--- src/rtl/fft_bfly_dit_seq.sv ---
// Sequential radix-2 DIT butterfly (a +/- w*b) on single-precision complex operands,
// sharing one combinational multiplier and one combinational adder under an FSM.

module fp_multiplier_comb (
  input  logic [31:0] a,
  input  logic [31:0] b,
  output logic [31:0] y
);
  logic               sign_s;
  logic [47:0]        prod_s;
  logic signed [9:0]  exp_s;
  logic [23:0]        man_s;
  logic [24:0]        man_rnd_s;
  logic [22:0]        frac_s;
  logic               guard_s, sticky_s;
  logic               a_zero_s, b_zero_s, a_inf_s, b_inf_s, a_nan_s, b_nan_s;

  // Normalise, round to nearest even, and resolve special operands; subnormals flush to zero
  always_comb begin
    sign_s   = a[31] ^ b[31];
    prod_s   = {24'd0, 1'b1, a[22:0]} * {24'd0, 1'b1, b[22:0]};
    exp_s    = signed'({2'b00, a[30:23]}) + signed'({2'b00, b[30:23]}) - 10'sd127;
    a_zero_s = (a[30:23] == 8'd0);
    b_zero_s = (b[30:23] == 8'd0);
    a_inf_s  = (a[30:23] == 8'hFF) && (a[22:0] == 23'd0);
    b_inf_s  = (b[30:23] == 8'hFF) && (b[22:0] == 23'd0);
    a_nan_s  = (a[30:23] == 8'hFF) && (a[22:0] != 23'd0);
    b_nan_s  = (b[30:23] == 8'hFF) && (b[22:0] != 23'd0);
    if (prod_s[47]) begin
      man_s    = prod_s[47:24];
      guard_s  = prod_s[23];
      sticky_s = |prod_s[22:0];
      exp_s    = exp_s + 10'sd1;
    end else begin
      man_s    = prod_s[46:23];
      guard_s  = prod_s[22];
      sticky_s = |prod_s[21:0];
    end
    man_rnd_s = {1'b0, man_s} + {24'd0, guard_s & (sticky_s | man_s[0])};
    if (man_rnd_s[24]) begin
      frac_s = man_rnd_s[23:1];
      exp_s  = exp_s + 10'sd1;
    end else begin
      frac_s = man_rnd_s[22:0];
    end
    if (a_nan_s || b_nan_s || (a_inf_s && b_zero_s) || (b_inf_s && a_zero_s)) begin
      y = 32'h7FC0_0000;
    end else if (a_inf_s || b_inf_s) begin
      y = {sign_s, 8'hFF, 23'd0};
    end else if (a_zero_s || b_zero_s) begin
      y = {sign_s, 31'd0};
    end else if (exp_s >= 10'sd255) begin
      y = {sign_s, 8'hFF, 23'd0};
    end else if (exp_s <= 10'sd0) begin
      y = {sign_s, 31'd0};
    end else begin
      y = {sign_s, exp_s[7:0], frac_s};
    end
  end
endmodule

module fp_adder_comb (
  input  logic [31:0] a,
  input  logic [31:0] b,
  output logic [31:0] y
);
  logic [31:0]        big_s, small_s;
  logic [7:0]         diff_s;
  logic [23:0]        man_big_s, man_small_s, man_s;
  logic [50:0]        big_x_s, small_x_s, sum_s, norm_s;
  logic [5:0]         msb_s;
  logic signed [9:0]  exp_s;
  logic [24:0]        man_rnd_s;
  logic [22:0]        frac_s;
  logic               sub_s, guard_s, sticky_s;
  logic               a_inf_s, b_inf_s, a_nan_s, b_nan_s;

  // Align the smaller magnitude under the larger, add or subtract, renormalise and round
  always_comb begin
    if (a[30:0] >= b[30:0]) begin
      big_s   = a;
      small_s = b;
    end else begin
      big_s   = b;
      small_s = a;
    end
    sub_s       = big_s[31] ^ small_s[31];
    man_big_s   = (big_s[30:23] == 8'd0) ? 24'd0 : {1'b1, big_s[22:0]};
    man_small_s = (small_s[30:23] == 8'd0) ? 24'd0 : {1'b1, small_s[22:0]};
    diff_s      = big_s[30:23] - small_s[30:23];
    big_x_s     = {1'b0, man_big_s, 26'd0};
    // Beyond 26 positions the small operand only contributes a sticky bit
    if (diff_s >= 8'd27) begin
      small_x_s = {50'd0, |man_small_s};
    end else begin
      small_x_s = {1'b0, man_small_s, 26'd0} >> diff_s;
    end
    sum_s = sub_s ? (big_x_s - small_x_s) : (big_x_s + small_x_s);
    msb_s = 6'd0;
    for (int i = 0; i < 51; i++) begin
      msb_s = sum_s[i] ? 6'(i) : msb_s;
    end
    norm_s    = sum_s << (6'd50 - msb_s);
    exp_s     = signed'({2'b00, big_s[30:23]}) + signed'({4'b0000, msb_s}) - 10'sd49;
    man_s     = norm_s[50:27];
    guard_s   = norm_s[26];
    sticky_s  = |norm_s[25:0];
    man_rnd_s = {1'b0, man_s} + {24'd0, guard_s & (sticky_s | man_s[0])};
    if (man_rnd_s[24]) begin
      frac_s = man_rnd_s[23:1];
      exp_s  = exp_s + 10'sd1;
    end else begin
      frac_s = man_rnd_s[22:0];
    end
    a_inf_s = (a[30:23] == 8'hFF) && (a[22:0] == 23'd0);
    b_inf_s = (b[30:23] == 8'hFF) && (b[22:0] == 23'd0);
    a_nan_s = (a[30:23] == 8'hFF) && (a[22:0] != 23'd0);
    b_nan_s = (b[30:23] == 8'hFF) && (b[22:0] != 23'd0);
    if (a_nan_s || b_nan_s || (a_inf_s && b_inf_s && sub_s)) begin
      y = 32'h7FC0_0000;
    end else if (a_inf_s || b_inf_s) begin
      y = {big_s[31], 8'hFF, 23'd0};
    end else if (sum_s == 51'd0) begin
      y = {a[31] & b[31], 31'd0};
    end else if (exp_s >= 10'sd255) begin
      y = {big_s[31], 8'hFF, 23'd0};
    end else if (exp_s <= 10'sd0) begin
      y = {big_s[31], 31'd0};
    end else begin
      y = {big_s[31], exp_s[7:0], frac_s};
    end
  end
endmodule

module fft_bfly_dit_seq (
  input  logic        clk,
  input  logic        rst_n,
  input  logic        in_valid,
  output logic        in_ready,
  input  logic        inv,
  input  logic [31:0] a_re,
  input  logic [31:0] a_im,
  input  logic [31:0] b_re,
  input  logic [31:0] b_im,
  input  logic [31:0] w_re,
  input  logic [31:0] w_im,
  output logic        out_valid,
  input  logic        out_ready,
  output logic [31:0] a_o_re,
  output logic [31:0] a_o_im,
  output logic [31:0] b_o_re,
  output logic [31:0] b_o_im
);
  typedef enum logic [3:0] {IDLE, M0, M1, M2, M3, A0, A1, A2, A3, A4, A5, DONE} state_t;

  state_t      state_r, state_nxt_s;
  logic [31:0] a_re_r, a_im_r, b_re_r, b_im_r, w_re_r, w_im_r;
  logic [31:0] p0_r, p1_r, p2_r, p3_r, t_re_r, t_im_r;
  logic [31:0] mul_a_s, mul_b_s, mul_y_s, add_a_s, add_b_s, add_y_s;

  function automatic logic [31:0] fneg(input logic [31:0] x);
    fneg = {~x[31], x[30:0]};
  endfunction

  assign in_ready  = (state_r == IDLE);
  assign out_valid = (state_r == DONE);

  fp_multiplier_comb u_mul (.a(mul_a_s), .b(mul_b_s), .y(mul_y_s));
  fp_adder_comb      u_add (.a(add_a_s), .b(add_b_s), .y(add_y_s));

  // State register
  always_ff @(posedge clk or negedge rst_n) begin
    if (!rst_n) state_r <= IDLE;
    else        state_r <= state_nxt_s;
  end

  // Next-state: fixed walk through the compute states, handshakes in IDLE and DONE
  always_comb begin
    state_nxt_s = state_r;
    case (state_r)
      IDLE:    state_nxt_s = in_valid ? M0 : IDLE;
      M0:      state_nxt_s = M1;
      M1:      state_nxt_s = M2;
      M2:      state_nxt_s = M3;
      M3:      state_nxt_s = A0;
      A0:      state_nxt_s = A1;
      A1:      state_nxt_s = A2;
      A2:      state_nxt_s = A3;
      A3:      state_nxt_s = A4;
      A4:      state_nxt_s = A5;
      A5:      state_nxt_s = DONE;
      DONE:    state_nxt_s = out_ready ? IDLE : DONE;
      default: state_nxt_s = IDLE;
    endcase
  end

  // Operand steering into the shared multiplier and adder
  always_comb begin
    mul_a_s = b_re_r;
    mul_b_s = w_re_r;
    add_a_s = p0_r;
    add_b_s = fneg(p1_r);
    case (state_r)
      M1:      begin mul_a_s = b_im_r; mul_b_s = w_im_r; end
      M2:      begin mul_a_s = b_re_r; mul_b_s = w_im_r; end
      M3:      begin mul_a_s = b_im_r; mul_b_s = w_re_r; end
      A1:      begin add_a_s = p2_r;   add_b_s = p3_r; end
      A2:      begin add_a_s = a_re_r; add_b_s = t_re_r; end
      A3:      begin add_a_s = a_im_r; add_b_s = t_im_r; end
      A4:      begin add_a_s = a_re_r; add_b_s = fneg(t_re_r); end
      A5:      begin add_a_s = a_im_r; add_b_s = fneg(t_im_r); end
      default: begin mul_a_s = b_re_r; mul_b_s = w_re_r; end
    endcase
  end

  // Operand capture and per-state result registers
  always_ff @(posedge clk or negedge rst_n) begin
    if (!rst_n) begin
      a_re_r <= 32'd0; a_im_r <= 32'd0; b_re_r <= 32'd0; b_im_r <= 32'd0;
      w_re_r <= 32'd0; w_im_r <= 32'd0;
      p0_r   <= 32'd0; p1_r   <= 32'd0; p2_r   <= 32'd0; p3_r   <= 32'd0;
      t_re_r <= 32'd0; t_im_r <= 32'd0;
      a_o_re <= 32'd0; a_o_im <= 32'd0; b_o_re <= 32'd0; b_o_im <= 32'd0;
    end else begin
      case (state_r)
        IDLE: begin
          if (in_valid) begin
            a_re_r <= a_re;
            a_im_r <= a_im;
            b_re_r <= b_re;
            b_im_r <= b_im;
            w_re_r <= w_re;
            // Conjugating the twiddle turns the forward butterfly into the inverse one
            w_im_r <= inv ? fneg(w_im) : w_im;
          end
        end
        M0:      p0_r   <= mul_y_s;
        M1:      p1_r   <= mul_y_s;
        M2:      p2_r   <= mul_y_s;
        M3:      p3_r   <= mul_y_s;
        A0:      t_re_r <= add_y_s;
        A1:      t_im_r <= add_y_s;
        A2:      a_o_re <= add_y_s;
        A3:      a_o_im <= add_y_s;
        A4:      b_o_re <= add_y_s;
        A5:      b_o_im <= add_y_s;
        default: ;
      endcase
    end
  end
endmodule

--- config.mk ---
export PLATFORM = ihp-sg13g2
export DESIGN_NAME = fft_bfly_dit_seq
export DESIGN_NICKNAME = d
export VERILOG_FILES = /design/src/rtl/fft_bfly_dit_seq.sv
export SDC_FILE = /design/constraint.sdc
export NUM_CORES = 2
export LEC_CHECK = 0
export BUFFER_PORTS_ARGS = -buffer_cell sg13g2_buf_2
export CAP_MARGIN = 20
export CORE_UTILIZATION = 55
export CTS_CLUSTER_SIZE = 5
export DETAILED_ROUTE_END_ITERATION = 10
export MAX_ROUTING_LAYER = Metal4
export PLACE_DENSITY = 0.72
export SLEW_MARGIN = 20
export SYNTH_ARGS = -nofsm -noshare
export SYNTH_HDL_FRONTEND = slang
export SYNTH_HIERARCHICAL = 1
export SYNTH_SLANG_ARGS = --single-unit
--- constraint.sdc ---
create_clock -name clk -period 14.3 [get_ports clk]
set_input_delay 2.145 -clock clk [delete_from_list [all_inputs] [get_ports clk]]
set_output_delay 2.145 -clock clk [all_outputs]
set_load 0.005 [all_outputs]
==> flow_summary.json <==
{
  "fp-row-count": 132,
  "slew_headroom": 0.574,
  "core-area_um2": 250000,
  "fin_skew_ns": 0.0471,
  "dieHeight_um": 536,
  "synth_top_area_share": 0.183,
  "antenna_left": 0,
  "violations": "max-fanout violations",
  "dp_hpwl_um": 292000,
  "numCtsBuffers": 121,
  "die_x_um": 536,
  "grt_max_degree": 17,
  "ys.flop_type": "dfrbpq_1",
  "hold_viol_final": 0,
  "r2r_cells": 46,
  "gp_congestion": 0.777,
  "end_kind": "flip-flop",
  "clock-root-buffer": "buf_16",
  "fin_ws_ns": 2.72,
  "initial_core_util": 0.553,
  "period_minus_slack_ns": 11.58,
  "synth.cell_area_um2": 138000,
  "drt-total-wl_um": 355000,
  "drive_gt1_frac": 0.0557,
  "syn_avg_cell_area_um2": 12.7,
  "drv_cap": 0,
  "rsz0062_at_grt": "false",
  "drcViolationCount": 0,
  "finalMaxSlewViolations": 0,
  "critical_path_class": "flip-flop to flip-flop",
  "clk_pin_slew_ns": 0.02,
  "synth.yosys.seq_area_share": 0.183,
  "hold_depth": 2,
  "setup_tns_ns": 0,
  "grt_pass1_vias": 73900,
  "port_buffers": 326,
  "slowest_delay_ns": 0.49,
  "synth_warnings": 5,
  "drv_fanout": 1,
  "fin_crit_sh": 0.810,
  "gr-total-overflow": 0,
  "antenna_found_initial": 0,
  "drtPass1Iterations": 5,
  "hold_class": "flip-flop to flip-flop",
  "start_kind": "flip-flop",
  "crit_top_cell": "buf_1",
  "cts_max_level": 4,
  "track_usage": 0.210,
  "yosysTopAreaCell": "dfrbpq_1",
  "fmaxAchievable_mhz": 86.4,
  "vias": 79400,
  "netlist_top_cells_area": "dfrbpq_1 18%, mux2_1 9.8%, xnor2_1 8.3%, nand2_1 6.9%, o21ai_1 5.6%",
  "cts-resized-gates": 0,
  "setup_viol": 0,
  "nNetsFinal": 10900,
  "area_delta_synth_final_pct": -0.869,
  "drtIter0Drc": 7429,
  "crit_path_top_delay_cell": "nand4_1",
  "clk_latency_ns": 0.39,
  "postCtsSetupRepairBufs": 0,
  "critPathRequiredTime_ns": 14.57,
  "grt_pass1_wl_um": 532000,
  "crit_arrival_ns": 11.85,
  "mostFrequentLayoutCells": "1314 x nand2_1, 854 x o21ai_1, 841 x buf_1",
  "yosys.cell_types.count": 44,
  "dpl_worst_slack_ns": 3.30,
  "syn_inst": 10800,
  "postLayoutCoreUtil": 0.548,
  "design.portCount": 327,
  "ctsHoldBuffers": 0,
  "status": "finished with violations",
  "clock_sinks": 516,
  "synth-seq-cells": 516,
  "diodes": 0,
  "dieArea_um2": 287000,
  "synth_fp_nets": 11000,
  "mostFrequentLayoutCell": "nand2_1",
  "cts_tree": "built",
  "wl_per_cell_um": 33.0,
  "path_max_fanout": 8,
  "via_per_inst": 7.38,
  "worst_slew_pin_slew_ns": 1.07,
  "taps": 0,
  "cts.path.max_buffers": 3
}
[stage by stage]
stage / cell area (um2) / std cells / hold slack, ns
after CTS: 137000 / 10800 / 0.296
after global routing: 137000 / 10800 / 0.316
final: 137000 / 10800 / 0.295
after detailed placement: 131000 / 10600 / 0.284
after global placement: 131000 / 10600 / 0.281
after floorplan: 138000 / 10800 / 0.262
[routing by layer]
layer	wire, um	global-route usage
Metal2	165000	0.364
Metal3	159000	0.246
Metal4	30500	0.0112
Metal5	0	-
[final cells by class]
type	count	area, um2
Multi-Input combinational cell	8665	95000
Clock buffer	129	5850
Fill cell	14200	113000
Sequential cell	516	25300
Timing Repair Buffer	1168	9070
Inverter	277	1510
Clock inverter	3	18.1
[Yosys cell counts, types with 307 or more instances]
cell type / number
nand3_1: 380
nand2_1: 1314
o21ai_1: 854
a21o_1: 307
xnor2_1: 792
a22oi_1: 313
nor2_1: 650
mux2_1: 744
buf_1: 623
a21oi_1: 602
dfrbpq_1: 516
or2_1: 309
and2_1: 360
xor2_1: 319
[path summary, 6_finish.rpt]
check,from,endpoint,slack (ns)
min in group asynchronous,rst_n,b_o_im[18]$_DFFE_PN0P_,2.01
max in group asynchronous,rst_n,p0_r[13]$_DFFE_PN0P_,10.04
min,w_im_r[31]$_DFFE_PN0P_,w_im_r[31]$_DFFE_PN0P_,0.30
max,state_r[3]$_DFF_PN0_,t_im_r[7]$_DFFE_PN0P_,2.72
max reg2reg,state_r[3]$_DFF_PN0_,t_im_r[7]$_DFFE_PN0P_,2.72
min reg2reg,w_im_r[31]$_DFFE_PN0P_,w_im_r[31]$_DFFE_PN0P_,0.30
[critical path: cells and delay by family, from the launching register on]
family                 cells  cell delay [ns]
buffers and inverters     11             2.40
AND/OR/NAND/NOR           14             3.98
AO/OA/AOI/OAI             15             3.18
multiplexers               4             0.81
flip-flops                 1             0.20
XOR/XNOR                   2             0.88
[cells by family after synthesis]
family / after synthesis / synth area share
buffers and inverters: 1645 / 0.128
AND/OR/NAND/NOR: 4437 / 0.286
AO/OA/AOI/OAI: 2327 / 0.175
flip-flops: 516 / 0.183
multiplexers: 790 / 0.111
XOR/XNOR: 1111 / 0.117
Power is left out: the tool's default activity adds up to more than one toggle a clock period on the data nets, which glitch-free logic cannot reach.
